File: config.mk
export PLATFORM = ihp-sg13g2
export DESIGN_NAME = rr_port_scheduler
export DESIGN_NICKNAME = d
export VERILOG_FILES = /design/src/rtl/rr_port_scheduler_pkg.sv /design/src/rtl/rr_port_scheduler_pick.sv /design/src/rtl/rr_port_scheduler.sv
export SDC_FILE = /design/constraint.sdc
export NUM_CORES = 1
export LEC_CHECK = 0
export BUFFER_PORTS_ARGS = -buffer_cell sg13g2_buf_2
export CAP_MARGIN = 10
export CELL_PAD_IN_SITES_DETAIL_PLACEMENT = 0
export CELL_PAD_IN_SITES_GLOBAL_PLACEMENT = 1
export CORE_ASPECT_RATIO = 0.5
export CORE_MARGIN = 17
export CORE_UTILIZATION = 48
export CTS_CLUSTER_DIAMETER = 30
export CTS_CLUSTER_SIZE = 4
export DETAILED_ROUTE_END_ITERATION = 12
export PLACE_DENSITY_LB_ADDON = 0.05
export REMOVE_ABC_BUFFERS = 1
export SLEW_MARGIN = 20
export SYNTH_ARGS = -nofsm -noshare
export SYNTH_HDL_FRONTEND = slang
export SYNTH_SLANG_ARGS = --single-unit
File: constraint.sdc
create_clock -name clk -period 2.05 [get_ports clk]
set_clock_uncertainty 0.1 [all_clocks]
set_input_delay 0.41 -clock clk [delete_from_list [all_inputs] [get_ports clk]]
set_output_delay 0.41 -clock clk [all_outputs]
set_load 0.02 [all_outputs]
File: src/rtl/rr_port_scheduler_pkg.sv
// Shared definitions for the round-robin port scheduler.
//   - FSM state encoding (IDLE / BUSY / GAP)
//   - default port count and idle-grant timeout
//   - clog2 helper used to size indices and the hold counter
package rr_port_scheduler_pkg;

    localparam int N_REQ_DEF    = 4;
    localparam int MAX_HOLD_DEF = 16;

    localparam logic [1:0] ST_IDLE = 2'd0;
    localparam logic [1:0] ST_BUSY = 2'd1;
    localparam logic [1:0] ST_GAP  = 2'd2;

    // Ceiling log2, never below 1 so a width derived from it is always legal.
    function automatic int clog2(input int v);
        int r;
        r = 1;
        for (int i = 1; i < 32; i++) begin
            if ((1 << i) < v) r = i + 1;
        end
        return r;
    endfunction

endpackage

File: src/rtl/rr_port_scheduler_pick.sv
// rr_pick: combinational circular priority pick.
//   req_i    : request vector
//   ptr_i    : port with highest priority this round
//   onehot_o : one-hot of the first requester at or after ptr_i (circular)
//   idx_o    : binary index of that requester (0 when none)
//   valid_o  : any requester found
module rr_pick
    import rr_port_scheduler_pkg::*;
#(
    parameter  int N_REQ = N_REQ_DEF,
    localparam int IDW   = clog2(N_REQ)
) (
    input  logic [N_REQ-1:0] req_i,
    input  logic [IDW-1:0]   ptr_i,
    output logic [N_REQ-1:0] onehot_o,
    output logic [IDW-1:0]   idx_o,
    output logic             valid_o
);

    int             pos_int;
    logic [IDW-1:0] pos;

    // Walk the ports starting at ptr_i; the first hit wins.
    always_comb begin
        onehot_o = '0;
        idx_o    = '0;
        valid_o  = 1'b0;
        pos_int  = 0;
        pos      = '0;
        for (int i = 0; i < N_REQ; i++) begin
            pos_int = (int'(ptr_i) + i) % N_REQ;
            pos     = IDW'(pos_int);
            if (!valid_o && req_i[pos]) begin
                valid_o       = 1'b1;
                onehot_o[pos] = 1'b1;
                idx_o         = pos;
            end
        end
    end

endmodule

File: src/rtl/rr_port_scheduler.sv
// rr_port_scheduler: round-robin arbiter granting a shared output channel
// to one of N_REQ packet sources, holding the grant for a whole packet.
//   clk      : clock
//   reset    : asynchronous active-low reset
//   req      : per-port request, held for the packet duration
//   tail     : per-port last-flit flag
//   xfer     : channel accepted one flit from the granted port
//   grant    : registered one-hot grant
//   grant_id : index of granted port (0 when none)
//   busy     : grant held
//   timeout  : one-cycle pulse after an inactivity revocation
module rr_port_scheduler
    import rr_port_scheduler_pkg::*;
#(
    parameter  int N_REQ    = N_REQ_DEF,
    parameter  int MAX_HOLD = MAX_HOLD_DEF,
    localparam int IDW      = clog2(N_REQ),
    localparam int HW       = clog2(MAX_HOLD)
) (
    input  logic             clk,
    input  logic             reset,
    input  logic [N_REQ-1:0] req,
    input  logic [N_REQ-1:0] tail,
    input  logic             xfer,
    output logic [N_REQ-1:0] grant,
    output logic [IDW-1:0]   grant_id,
    output logic             busy,
    output logic             timeout
);

    logic [1:0]       state_q, state_d;
    logic [IDW-1:0]   ptr_q, ptr_d;
    logic [IDW-1:0]   gid_q, gid_d;
    logic [N_REQ-1:0] grant_q, grant_d;
    logic [HW-1:0]    hold_q, hold_d;
    logic             timeout_q, timeout_d;

    logic [N_REQ-1:0] pick_onehot;
    logic [IDW-1:0]   pick_idx;
    logic             pick_valid;

    logic rel_normal, rel_abort, rel_tmo, release_now;

    rr_pick #(.N_REQ(N_REQ)) u_pick (
        .req_i    (req),
        .ptr_i    (ptr_q),
        .onehot_o (pick_onehot),
        .idx_o    (pick_idx),
        .valid_o  (pick_valid)
    );

    // Release causes in priority order: a completed packet beats an abort,
    // and both beat the inactivity timeout, so timeout only pulses when the
    // port still requests and nothing moved on the final cycle.
    always_comb begin
        rel_normal  = xfer && tail[gid_q];
        rel_abort   = !rel_normal && !req[gid_q];
        rel_tmo     = !rel_normal && !rel_abort && !xfer &&
                      (hold_q == HW'(MAX_HOLD - 1));
        release_now = rel_normal || rel_abort || rel_tmo;
    end

    always_comb begin
        state_d   = state_q;
        ptr_d     = ptr_q;
        gid_d     = gid_q;
        grant_d   = grant_q;
        hold_d    = hold_q;
        timeout_d = 1'b0;
        case (state_q)
            ST_IDLE: begin
                if (pick_valid) begin
                    state_d = ST_BUSY;
                    grant_d = pick_onehot;
                    gid_d   = pick_idx;
                    hold_d  = '0;
                end
            end
            ST_BUSY: begin
                if (release_now) begin
                    state_d   = ST_GAP;
                    grant_d   = '0;
                    gid_d     = '0;
                    hold_d    = '0;
                    timeout_d = rel_tmo;
                    ptr_d     = (gid_q == IDW'(N_REQ - 1)) ? '0 : gid_q + 1'b1;
                end else if (xfer) begin
                    hold_d = '0;
                end else if (hold_q != HW'(MAX_HOLD - 1)) begin
                    // Guarded so the counter can never wrap inside BUSY.
                    hold_d = hold_q + 1'b1;
                end
            end
            ST_GAP:  state_d = ST_IDLE;
            default: state_d = ST_IDLE;
        endcase
    end

    always_ff @(posedge clk or negedge reset) begin
        if (!reset) begin
            state_q   <= ST_IDLE;
            ptr_q     <= '0;
            gid_q     <= '0;
            grant_q   <= '0;
            hold_q    <= '0;
            timeout_q <= 1'b0;
        end else begin
            state_q   <= state_d;
            ptr_q     <= ptr_d;
            gid_q     <= gid_d;
            grant_q   <= grant_d;
            hold_q    <= hold_d;
            timeout_q <= timeout_d;
        end
    end

    assign grant    = grant_q;
    assign grant_id = gid_q;
    assign busy     = (state_q == ST_BUSY);
    assign timeout  = timeout_q;

endmodule

File: ihp-sg13g2_excerpts/config.mk
# Excerpt of ihp-sg13g2/config.mk
# The design's config.mk overrides what is set with ?=.
export DONT_USE_CELLS += \
sg13g2_lgcp_1 \
sg13g2_sighold \
sg13g2_slgcp_1 \
sg13g2_dfrbp_2
export IO_PLACER_V ?= Metal2
export IO_PLACER_H ?= Metal3
export MIN_ROUTING_LAYER    ?= Metal2
export MAX_ROUTING_LAYER    ?= Metal5
File: ihp-sg13g2_excerpts/tech.lef
# Excerpt of ihp-sg13g2/lef/sg13g2_tech.lef
LAYER Metal1
  TYPE ROUTING ;
  DIRECTION HORIZONTAL ;
  PITCH 0.42 ;
  WIDTH 0.16 ;
END Metal1
LAYER Metal2
  TYPE ROUTING ;
  DIRECTION VERTICAL ;
  PITCH 0.48 ;
  WIDTH 0.20 ;
END Metal2
LAYER Metal3
  TYPE ROUTING ;
  DIRECTION HORIZONTAL ;
  PITCH 0.42 ;
  WIDTH 0.20 ;
END Metal3
LAYER Metal4
  TYPE ROUTING ;
  DIRECTION VERTICAL ;
  PITCH 0.48 ;
  WIDTH 0.20 ;
END Metal4
LAYER Metal5
  TYPE ROUTING ;
  DIRECTION HORIZONTAL ;
  PITCH 0.42 ;
  WIDTH 0.20 ;
END Metal5
# Excerpt of ihp-sg13g2/lef/sg13g2_stdcell.lef
SITE CoreSite
  CLASS CORE ;
  SIZE 0.48 BY 3.78 ;
END CoreSite
File: ihp-sg13g2_excerpts/setRC.tcl
# Excerpt of ihp-sg13g2/setRC.tcl
# Resistance in kohm and capacitance in pF, per um of wire. Final timing uses extracted values instead.
set_layer_rc -layer Metal2 -resistance 2.53519E-03 -capacitance 1.69121E-04
set_layer_rc -layer Metal3 -resistance 1.54329E-03 -capacitance 1.82832E-04
set_layer_rc -layer Metal4 -resistance 6.31424E-04 -capacitance 1.66454E-04
set_layer_rc -layer Metal5 -resistance 6.84051E-04 -capacitance 8.57431E-05
set_wire_rc -signal -resistance 2.07259E-03 -capacitance 1.73072E-04
set_wire_rc -clock -resistance 2.48603E-03 -capacitance 1.44812E-04
File: ihp-sg13g2_excerpts/cells.lib
/* An excerpt, not the whole library; the values are those that the flow read. It holds, for a
   selection of cell families, the type with the most total area after synthesis of the first run.
   Some cells of the worst setup path after synthesis of the first run are included. Some of that
   path's arcs have their delay table, in full. The other tables are samples, cut to their first
   index points. Everything else is left out. */
/* ihp-sg13g2/lib/sg13g2_stdcell_typ_1p20V_25C.lib */
library (sg13g2_stdcell_typ_1p20V_25C) {
  delay_model : table_lookup;
  capacitive_load_unit (1,pf);
  leakage_power_unit : "1pW";
  time_unit : "1ns";
  voltage_unit : "1V";
  input_threshold_pct_fall : 50;
  input_threshold_pct_rise : 50;
  nom_temperature : 25;
  nom_voltage : 1.2;
  output_threshold_pct_fall : 50;
  output_threshold_pct_rise : 50;
  slew_lower_threshold_pct_fall : 20;
  slew_lower_threshold_pct_rise : 20;
  slew_upper_threshold_pct_fall : 80;
  slew_upper_threshold_pct_rise : 80;
  operating_conditions (sg13g2_stdcell_typ_1p20V_25C) {
    process : 1;
    temperature : 25;
    voltage : 1.2;
  }
  lu_table_template (TIMING_DELAY_7x7ds1) {
    variable_1 : input_net_transition;
    variable_2 : total_output_net_capacitance;
  }
  power_lut_template (passive_POWER_7x1ds1) {
    variable_1 : input_transition_time;
  }
  cell (sg13g2_buf_1) {
    area : 7.2576;
    cell_leakage_power : 110.317;
    pin (X) {
      direction : "output";
      function : "A";
      max_capacitance : 0.3;
      timing () {
        related_pin : "A";
        timing_sense : positive_unate;
        timing_type : combinational;
        cell_rise (TIMING_DELAY_7x7ds1) {
          index_1 ("0.0186, 0.0966, 0.174, 0.3294, 0.6408, 1.263, 2.5074");
          index_2 ("0.001, 0.0234, 0.039, 0.0648, 0.108, 0.18, 0.3");
          values ( \
            "0.0497009, 0.115315, 0.158891, 0.230819, 0.350969, 0.551218, 0.884669", \
            "0.0829743, 0.149228, 0.192875, 0.26469, 0.385024, 0.585176, 0.91895", \
            "0.103788, 0.170779, 0.214343, 0.286279, 0.406452, 0.606907, 0.940268", \
            "0.132908, 0.202704, 0.246186, 0.317797, 0.437829, 0.63809, 0.971759", \
            "0.172056, 0.249008, 0.292117, 0.363637, 0.483223, 0.683356, 1.01661", \
            "0.224761, 0.315172, 0.358203, 0.429152, 0.5489, 0.747993, 1.08054", \
            "0.295565, 0.406667, 0.45348, 0.525325, 0.64542, 0.845755, 1.1786" \
          );
        }
      }
    }
    pin (A) {
      direction : "input";
      capacitance : 0.00226339;
    }
  }
  cell (sg13g2_dfrbpq_1) {
    area : 48.9888;
    cell_leakage_power : 510.516;
    pin (Q) {
      direction : "output";
      function : "IQ";
      max_capacitance : 0.3;
    }
    pin (CLK) {
      direction : "input";
      capacitance : 0.00276968;
      internal_power () {
        rise_power (passive_POWER_7x1ds1) {
          index_1 ("0.0186, 0.0966");
          values ( \
            "0.0110468, 0.0106605" \
          );
        }
      }
    }
    pin (D) {
      direction : "input";
      capacitance : 0.00141962;
    }
    pin (RESET_B) {
      direction : "input";
      capacitance : 0.00508666;
    }
    ff (IQ,IQN) {
      clear : "RESET_B'";
      clocked_on : "CLK";
      next_state : "D";
    }
  }
  cell (sg13g2_mux4_1) {
    area : 38.1024;
    pin (X) {
      direction : "output";
      function : "(A0*(!S0*!S1))+(A1*(S0*!S1))+(A2*(!S0*S1))+(A3*(S0*S1))";
      max_capacitance : 0.3;
      timing () {
        related_pin : "A1";
        timing_sense : positive_unate;
        timing_type : combinational;
        cell_fall (TIMING_DELAY_7x7ds1) {
          index_1 ("0.0186, 0.0966, 0.174, 0.3294, 0.6408, 1.263, 2.5074");
          index_2 ("0.001, 0.0234, 0.039, 0.0648, 0.108, 0.18, 0.3");
          values ( \
            "0.161784, 0.241322, 0.280499, 0.340712, 0.43776, 0.597447, 0.862654", \
            "0.192336, 0.271941, 0.311543, 0.371484, 0.468442, 0.628528, 0.893394", \
            "0.216692, 0.296882, 0.336367, 0.396693, 0.493791, 0.653457, 0.920638", \
            "0.256637, 0.339078, 0.379203, 0.440079, 0.53723, 0.697211, 0.962652", \
            "0.315771, 0.403541, 0.445125, 0.50648, 0.6045, 0.764635, 1.03021", \
            "0.395719, 0.493291, 0.53735, 0.601182, 0.699297, 0.859966, 1.12575", \
            "0.497714, 0.614006, 0.662082, 0.730227, 0.83108, 0.993631, 1.25928" \
          );
        }
      }
    }
    pin (A0) {
      direction : "input";
      capacitance : 0.0027824;
    }
    pin (A1) {
      direction : "input";
      capacitance : 0.00275974;
    }
    pin (A2) {
      direction : "input";
      capacitance : 0.00278105;
    }
    pin (A3) {
      direction : "input";
      capacitance : 0.00284281;
    }
    pin (S0) {
      direction : "input";
      capacitance : 0.00824878;
    }
    pin (S1) {
      direction : "input";
      capacitance : 0.00501805;
    }
  }
  cell (sg13g2_nand4_1) {
    area : 10.8864;
    cell_leakage_power : 91.5718;
    pin (Y) {
      direction : "output";
      function : "!(A*B*C*D)";
      max_capacitance : 0.3;
    }
    pin (A) {
      direction : "input";
      capacitance : 0.00287103;
    }
    pin (B) {
      direction : "input";
      capacitance : 0.00301034;
    }
    pin (C) {
      direction : "input";
      capacitance : 0.00302907;
    }
    pin (D) {
      direction : "input";
      capacitance : 0.00299934;
    }
  }
  cell (sg13g2_o21ai_1) {
    area : 9.072;
    pin (Y) {
      direction : "output";
      function : "!((A1+A2)*B1)";
      max_capacitance : 0.3;
      timing () {
        related_pin : "A2";
        timing_sense : negative_unate;
        timing_type : combinational;
        cell_rise (TIMING_DELAY_7x7ds1) {
          index_1 ("0.0186, 0.0966, 0.174, 0.3294, 0.6408, 1.263, 2.5074");
          index_2 ("0.001, 0.0234, 0.039, 0.0648, 0.108, 0.18, 0.3");
          values ( \
            "0.0584838, 0.216364, 0.323736, 0.501108, 0.797254, 1.29094, 2.11355", \
            "0.0878974, 0.251992, 0.359716, 0.537206, 0.834034, 1.32767, 2.1505", \
            "0.108542, 0.286795, 0.394957, 0.572486, 0.869307, 1.3633, 2.186", \
            "0.138326, 0.351492, 0.466028, 0.646014, 0.942668, 1.43697, 2.25916", \
            "0.182284, 0.454787, 0.590403, 0.787454, 1.09313, 1.58775, 2.4096", \
            "0.246029, 0.602823, 0.773941, 1.01491, 1.36082, 1.8818, 2.7062", \
            "0.341258, 0.812032, 1.03885, 1.34698, 1.78162, 2.39048, 3.28783" \
          );
        }
      }
    }
    pin (A1) {
      direction : "input";
      capacitance : 0.00337155;
    }
    pin (A2) {
      direction : "input";
      capacitance : 0.0033406;
    }
    pin (B1) {
      direction : "input";
      capacitance : 0.00320963;
    }
  }
  cell (sg13g2_xor2_1) {
    area : 14.5152;
    cell_leakage_power : 184.817;
    pin (X) {
      direction : "output";
      function : "(A^B)";
      max_capacitance : 0.3;
    }
    pin (A) {
      direction : "input";
      capacitance : 0.00574527;
    }
    pin (B) {
      direction : "input";
      capacitance : 0.00513561;
    }
  }
}
=== Use of the excerpt's cells after synthesis of the first run ===
{| class="wikitable"
|+ Cells by type
! cell !! number !! area (sq um)
|-
| dfrbpq_1 || 45 || 2204.5
|-
| xor2_1 || 24 || 348.4
|-
| nand4_1 || 26 || 283.0
|-
| buf_1 || 35 || 254.0
|-
| o21ai_1 || 25 || 226.8
|-
| mux4_1 || 2 || 76.2
|-
| types not in the excerpt (27) || 178 || 1663.8
|-
| total || 335 || 5056.7
|}

=== Slew, load and delay along the worst setup path after synthesis of the first run ===
Ideal clock, no wire load.

* Kind: in2reg
* Arrival at the input port: 0.4100 ns

{| class="wikitable"
|+ Arc by arc
! cell !! pins !! edge in and out !! slew at the input (ns) !! fanout !! load (pF) !! cell delay (ns) !! output arrival (ns)
|-
| buf_2 || A->X || fall->fall || 0.0000 || 9 || 0.0286 || 0.0893 || 0.4993
|-
| mux4_1 || A1->X || fall->fall || 0.0553 || 4 || 0.0111 || 0.2120 || 0.7113
|-
| nand3b_1 || C->Y || fall->rise || 0.0651 || 1 || 0.0023 || 0.0539 || 0.7652
|-
| buf_1 || A->X || rise->rise || 0.0465 || 7 || 0.0214 || 0.1216 || 0.8868
|-
| inv_1 || A->Y || rise->fall || 0.0959 || 4 || 0.0118 || 0.0770 || 0.9638
|-
| o21ai_1 || A2->Y || fall->rise || 0.0557 || 1 || 0.0039 || 0.0930 || 1.0568
|-
| buf_4 || A->X || rise->rise || 0.0826 || 9 || 0.0279 || 0.1274 || 1.1841
|-
| buf_2 || A->X || rise->rise || 0.0468 || 10 || 0.0301 || 0.1145 || 1.2986
|-
| nor2_1 || A->Y || rise->fall || 0.0722 || 1 || 0.0014 || 0.0445 || 1.3430
|}

* Arrival time: 1.3430 ns
* Data required time: 1.8300 ns
* Slack: 0.4869 ns

==> results of run 1 <==
## area by class of cell
type                            instances  area share (%)
Inverter                               17            1.65
Multi-Input combinational cell        229            43.0
Clock inverter                          3           0.291
Timing Repair Buffer                   81            12.0
Sequential cell                        45            39.3
Clock buffer                            9            3.78
## metal layers
| layer | track usage [%] | part of all wire [%] |
|---|---|---|
| Metal5 | 0 | 0 |
| Metal2 | 16.1 | 45 |
| Metal3 | 13.6 | 54 |
| Metal4 | 0 | 1.6 |
## synthesized netlist by cell type, types with 7 or more instances
cell,number,area [um^2]
dfrbpq_1,45,2200
buf_1,35,254
nor2_1,33,240
nand4_1,26,283
o21ai_1,25,227
xor2_1,24,348
a21oi_1,18,163
nor4_1,18,196
inv_1,17,92.5
nand3_1,16,145
nand2_1,13,94.3
and2_1,8,72.6
nor3_1,8,72.6
buf_2,7,63.5
nand2b_1,7,63.5
## worst paths after layout
path | startpoint | to | depth (start not counted)
setup / recovery | grant_id[30] | grant_id[27] | 6
hold / removal | grant[0] | grant[0] | 2
setup reg to reg | hold_q[11] | hold_q[27] | 5
hold reg to reg | grant[0] | grant[0] | 2
max in group asynchronous | reset | hold_q[8] | 3
min in group asynchronous | reset | ptr_q[0] | 1
## where the power goes
group / switching (mW) / internal (mW)
combinational: 0.344 / 0.226
clock: 0.219 / 0.327
sequential: 0.0720 / 1.32
total: 0.634 / 1.88
## cells by family (layout without fill, tap and decap cells)
logic type / Yosys count / count (layout) / synth area share (%)
xor gates and xnor gates: 25 / 25 / 7.18
AOI/OAI and AO/OA: 48 / 48 / 8.97
DFF: 45 / 45 / 43.6
buffers and inverters: 61 / 110 / 8.68
and+or+nand+nor: 151 / 151 / 29.0
muxes: 5 / 5 / 2.58
## registers in the layout, indices dropped and copies added, names as in the netlist
name      flops
ptr_q         3
hold_q       32
timeout       1
grant         4
grant_id      3
state_q       2
## stage by stage
stage	instance area [um^2]	hold slack, ps	setup slack (ps)	util (%)	setup TNS [ps]
2_1_floorplan	4710	195	-430	-	-9040
3_3_place_gp	5390	193	373	54.8	0
3_5_place_dp	5390	202	292	54.8	0
4_1_cts	5610	208	334	57.1	0
5_1_grt	5610	223	204	57.1	0
6_report	5610	201	349	57.1	0
## worst min-delay path, delay by kind of cell, from the launching register on
kind                   cells  cell delay (ps)
DFF                        1              180
buffers and inverters      1               30
AOI/OAI and AO/OA          1               60
==> flow_metrics.py, run 1 <==
metrics = {
    "finish": {
        "final_common_cell": "buf_2",
        "seqCellArea_mm2": 0.00220,
        "nFillCells": 547,
        "mostFrequentLayoutCells": "48 x buf_2, 45 x dfrbpq_1, 33 x nor2_1, 33 x buf_1, 26 x nand4_1",
        "multi_input_area_mm2": 0.00241,
        "final_cells": 384,
        "diodes": 0,
        "layout-drive-gt1-share_pct": 16.7,
        "nets": 394,
        "syn_to_final_growth_pct": 11.0,
    },
    "worst_setup_path": {
        "critPathMaxFanout": 8,
        "crit_buf_inv": 6,
        "worstPathRequired_ps": 1540,
        "worstPathCellList": "buf_1 > buf_1 > buf_1 > buf_1 > buf_1 > buf_2",
        "worst-r2r-setup-slack_ps": 450,
        "path_delay_family": "buffers and inverters",
        "worstPathArrival_ps": 1190,
        "slowest_delay_ps": 170,
        "critPathSlowestCell": "dfrbpq_1",
        "start_kind": "flop",
        "end_kind": "output pin",
        "path_class": "flop to output pin",
        "cpMostUsedCell": "buf_1",
    },
    "detailed_routing": {
        "wl_metal3_mm": 5.20,
        "dr_wl_metal4_um": 160,
        "drt_wl_total_mm": 9.70,
        "antenna_left": 0,
        "wl_metal2_mm": 4.34,
        "viasPerCell": 6.47,
        "vias": 2486,
        "first_pass_iters": 4,
        "drc": 0,
        "detail_route.wl_per_cell_um": 25.3,
        "drt_iter0_drc": 153,
    },
    "floorplan": {
        "initial_utilization_pct": 51.4,
        "die_x_um": 179,
        "die-area_mm2": 0.0191,
        "row_count": 18,
        "die_y_um": 107,
        "nWellTaps": 0,
        "core_area_mm2": 0.00983,
        "ios": 49,
    },
    "placed_design": {
        "dp.cells": 372,
        "port_buffers": 48,
        "hpwlAfterDp_mm": 7.71,
        "gp_congestion": 0.676,
    },
    "power_and_ir_drop": {
        "p_total_mw": 2.51,
        "ir_drop_v": 0.00282,
        "leakage_nw": 291,
        "power_density_mw_per_mm2": 447,
    },
    "sta": {
        "min_period_ps": 1700,
        "fanout_violations": 0,
        "slew-limit-headroom_pct": 84.5,
        "worst_pin_slew_ps": 389,
        "grt_setup_unrepaired": "false",
        "drv_slew": 0,
        "max_freq_mhz": 588,
        "fin_crit_sh_pct": 83.0,
        "setup_violations": 0,
        "hold_viol": 0,
    },
    "global_route": {
        "grt_use_total_pct": 7.37,
        "grt-ovfl-total": 0,
        "grt_pass1_wl_mm": 16.0,
        "grt_max_degree": 9,
        "grt_antenna_before_repair": 0,
        "first_global_vias": 2610,
    },
    "job": {
        "maxCapViolations": 0,
    },
    "logic_synthesis": {
        "syn_area_mm2": 0.00506,
        "syn_inst": 335,
        "synth_area_per_cell_um2": 15.1,
        "synth_ff_type": "dfrbpq_1",
        "ys_seq_area_share_pct": 43.6,
        "ys_ff_latch": 45,
        "yosys_warnings": 1,
        "yosysUniqueCellTypes": 33,
    },
    "hold_path": {
        "hold_path_class": "flop to flop",
    },
    "clock_tree": {
        "numClockSinks": 45,
        "post_cts.repair.setup_buffers": 0,
        "cts_resized": 0,
        "clkSlewWorstSetupHoldPaths_ps": 30,
        "htreeDepth": 3,
        "cts_made_buffers": 9,
        "hold_buffers": 0,
        "cts_max_path_buffers": 2,
        "clk_latency_ps": 170,
        "cts_tree": "built",
        "root_buffer": "buf_8",
    },
    "status": {
        "status": "completed",
    },
}
No activity file was read; power rests on OpenSTA's default activity.
==> run 2: changes to the inputs <==
--- a/config.mk
+++ b/config.mk
@@ -5,13 +5,14 @@
 export SDC_FILE = /design/constraint.sdc
 export NUM_CORES = 1
 export LEC_CHECK = 0
+export ABC_AREA = 1
 export BUFFER_PORTS_ARGS = -buffer_cell sg13g2_buf_2
 export CAP_MARGIN = 10
 export CELL_PAD_IN_SITES_DETAIL_PLACEMENT = 0
 export CELL_PAD_IN_SITES_GLOBAL_PLACEMENT = 1
 export CORE_ASPECT_RATIO = 0.5
 export CORE_MARGIN = 17
-export CORE_UTILIZATION = 48
+export CORE_UTILIZATION = 39
 export CTS_CLUSTER_DIAMETER = 30
 export CTS_CLUSTER_SIZE = 4
 export DETAILED_ROUTE_END_ITERATION = 12
==> constraint.sdc (replaced) <==
create_clock -name clk -period 1.4 [get_ports clk]
set_clock_uncertainty 0.1 [all_clocks]
set_input_delay 0.28 -clock clk [delete_from_list [all_inputs] [get_ports clk]]
set_output_delay 0.28 -clock clk [all_outputs]
set_load 0.02 [all_outputs]
==> flow_metrics.py, run 2 <==
metrics = {
    "status": {
        "status": "finished with violations",
        "violations": "setup timing",
    },
    "detailed_routing": {
        "drc": 0,
        "detail_route.wl_per_cell_um": 19.8,
        "viasPerCell": 5.29,
        "wl_metal2_mm": 5.61,
        "first_pass_iters": 4,
        "antenna_left": 0,
        "wl_metal3_mm": 5.10,
        "drt_iter0_drc": 124,
        "dr_wl_metal4_um": 280,
        "drt_wl_total_mm": 11.0,
        "vias": 2944,
        "top_layer_used": "Metal4",
    },
    "placed_design": {
        "hpwlAfterDp_mm": 8.21,
        "gp_congestion": 0.447,
        "dp.cells": 509,
        "port_buffers": 48,
    },
    "clock_tree": {
        "clk_latency_ps": 170,
        "cts_max_path_buffers": 2,
        "clkSlewWorstSetupHoldPaths_ps": 30,
        "hold_buffers": 0,
        "numClockSinks": 45,
        "cts_tree": "built",
        "root_buffer": "buf_8",
        "cts_made_buffers": 9,
        "htreeDepth": 3,
    },
    "sta": {
        "fanout_violations": 0,
        "fin_crit_sh_pct": 141,
        "whs_ps": 195,
        "drv_slew": 0,
        "grt_setup_unrepaired": "true",
        "final.setup.tns_ps": -12380,
        "slew-limit-headroom_pct": 88.9,
        "min_period_ps": 1970,
        "hold_viol": 0,
        "setup_violations": 45,
        "fin_ws_ps": -573,
        "max_freq_mhz": 507,
        "worst_pin_slew_ps": 277,
    },
    "finish": {
        "fin_util_pct": 58.7,
        "syn_to_final_growth_pct": 43.4,
        "max_flop_register": "hold_q",
        "nets": 566,
        "diodes": 0,
        "final_cells": 556,
        "mostFrequentLayoutCells": "127 x buf_1, 65 x buf_2, 52 x inv_1",
        "final_common_cell": "buf_1",
        "layout-drive-gt1-share_pct": 28.2,
        "largest_register_ffs": 32,
    },
    "worst_setup_path": {
        "critPathMaxFanout": 3,
        "slowest_delay_ps": 190,
        "end_kind": "flop",
        "start_kind": "flop",
        "critPathSlowestCell": "dfrbpq_2",
        "worst-r2r-setup-slack_ps": -570,
        "path_class": "flop to flop",
        "path_delay_family": "simple AND/OR/NAND/NOR gates",
        "worstPathRequired_ps": 1360,
        "worstPathArrival_ps": 1930,
        "r2r_cells": 15,
        "worstReg2RegStart": "hold_q[1]",
        "crit_buf_inv": 4,
        "worstPathCellList": "nand2_2 > nor2_2 > nand4_1 > nor3_2 > nand4_1 > nor3_2 > nand4_1 > buf_2 > nor3_2 > buf_1 > buf_2 > nand4_1 > buf_1 > nor3_2 > nor3_1",
        "r2r-end": "hold_q[27]",
    },
    "logic_synthesis": {
        "syn_area_mm2": 0.00488,
        "ys_ff_latch": 45,
        "yosys_warnings": 1,
        "syn_inst": 371,
        "synth.most_common_cell": "inv_1",
        "synth_top_cell_by_area": "dfrbpq_1",
        "synth_area_per_cell_um2": 13.1,
        "synthTopCellsByCount": "58 x inv_1, 45 x dfrbpq_1, 45 x nand2_1, 43 x nor2_1, 33 x buf_1",
        "yosysUniqueCellTypes": 25,
        "ys_seq_area_share_pct": 45.2,
        "synth_area_leaders": "dfrbpq_1 45%, nand2_1 6.7%, inv_1 6.5%",
        "synth_ff_type": "dfrbpq_1",
        "synth_top_area_share_pct": 45.2,
    },
    "power_and_ir_drop": {
        "p_total_mw": 5.13,
        "pwr-share-comb_pct": 44.2,
        "power.share.sequential_pct": 39.9,
        "p_switching_mw": 1.64,
        "swShare_pct": 31.9,
        "leakage_nw": 339,
        "p_int_mw": 3.49,
        "pwr-share-clk_pct": 15.9,
        "power_density_mw_per_mm2": 734,
        "ir_drop_v": 0.00710,
    },
    "floorplan": {
        "ios": 49,
        "nWellTaps": 0,
        "core_area_mm2": 0.0119,
        "initial_utilization_pct": 41.0,
        "die_x_um": 192,
        "die_y_um": 113,
        "die-area_mm2": 0.0217,
        "row_count": 20,
    },
    "global_route": {
        "first_global_vias": 2906,
        "grt-ovfl-total": 0,
        "grt_antenna_before_repair": 0,
        "grt_max_degree": 9,
        "grt_pass1_wl_mm": 17.2,
        "grt_use_total_pct": 6.86,
    },
    "job": {
        "maxCapViolations": 0,
    },
    "hold_path": {
        "hold_path_class": "input port to asynchronous set/reset pin",
    },
}
==> run 2: cell types whose count changed after synthesis, moves of 5 or more <==
cell | previous run | this run
nor4_1 | 18 | 7
nor2_1 | 33 | 43
o21ai_1 | 25 | 17
nand4_1 | 26 | 11
nand3_1 | 16 | 29
nor3_1 | 8 | 30
buf_2 | 7 | 0
xor2_1 | 24 | 0
nand2_1 | 13 | 45
and2_1 | 8 | 3
inv_1 | 17 | 58
==> run 2: how the worst max path moves through the flow <==
stage | cells after the start | end | start | slack [ps]
5_1_grt | 16 | hold_q[31] | hold_q[1] | -770
3_3_place_gp | 14 | hold_q[28] | hold_q[1] | -470
6_report | 15 | hold_q[27] | hold_q[1] | -570
2_1_floorplan | 2 | ptr_q[25] | grant_id[30] | -1050
4_1_cts | 16 | hold_q[31] | hold_q[1] | -480
3_5_place_dp | 12 | hold_q[25] | hold_q[1] | -490
==> run 2: layout make-up <==
type,count,area (um^2)
Fill cell,713,4910
Multi-Input combinational cell,233,2310
Sequential cell,45,2210
Timing Repair Buffer,207,1890
Inverter,59,350
Clock buffer,9,212
Clock inverter,3,16.3
==> run 2: metal layers <==
| metal | track usage, % | up-vias |
|---|---|---|
| Metal1 | - | 1598 |
| Metal2 | 16.6 | 1296 |
| Metal3 | 11.5 | 50 |
| Metal4 | 0 | 0 |
| Metal5 | 0 | - |
==> run 2: timing repair <==
| item | CTS | global route |
|---|---|---|
| pin swaps | 5 | 9 |
| setup buffers | 47 | 24 |
| gates resized for setup | 38 | 46 |
| endpoints found under the setup margin | 44 | 44 |
==> run 2: cell families (layout without fill, tap and decap cells) <==
| group | after synthesis | count (layout) | share of synthesized area [%] |
|---|---|---|---|
| multiplexers | 1 | 1 | 0.372 |
| flip-flops | 45 | 45 | 45.2 |
| AND/OR/NAND/NOR | 194 | 194 | 35.1 |
| AO/OA/AOI/OAI | 38 | 38 | 7.33 |
| buffers and inverters | 93 | 278 | 12.0 |
==> run 2: power by group through the flow <==
stage / clock [mW] / sequential [mW] / combinational [mW]
finish: 0.814 / 2.05 / 2.27
global route: 0.880 / 2.06 / 2.49
CTS: 0.835 / 2.03 / 2.01
detailed placement: 0 / 2.05 / 1.83
global placement: 0 / 2.04 / 1.81
floorplan: 0 / 2.23 / 0.726
==> run 2: stage by stage <==
stage                     cell area (um^2)  worst slack, ps
after floorplan                       4610            -1050
after global placement                6020             -471
after detailed placement              6020             -492
after CTS                             6630             -475
after global routing                  6990             -767
final                                 6990             -573
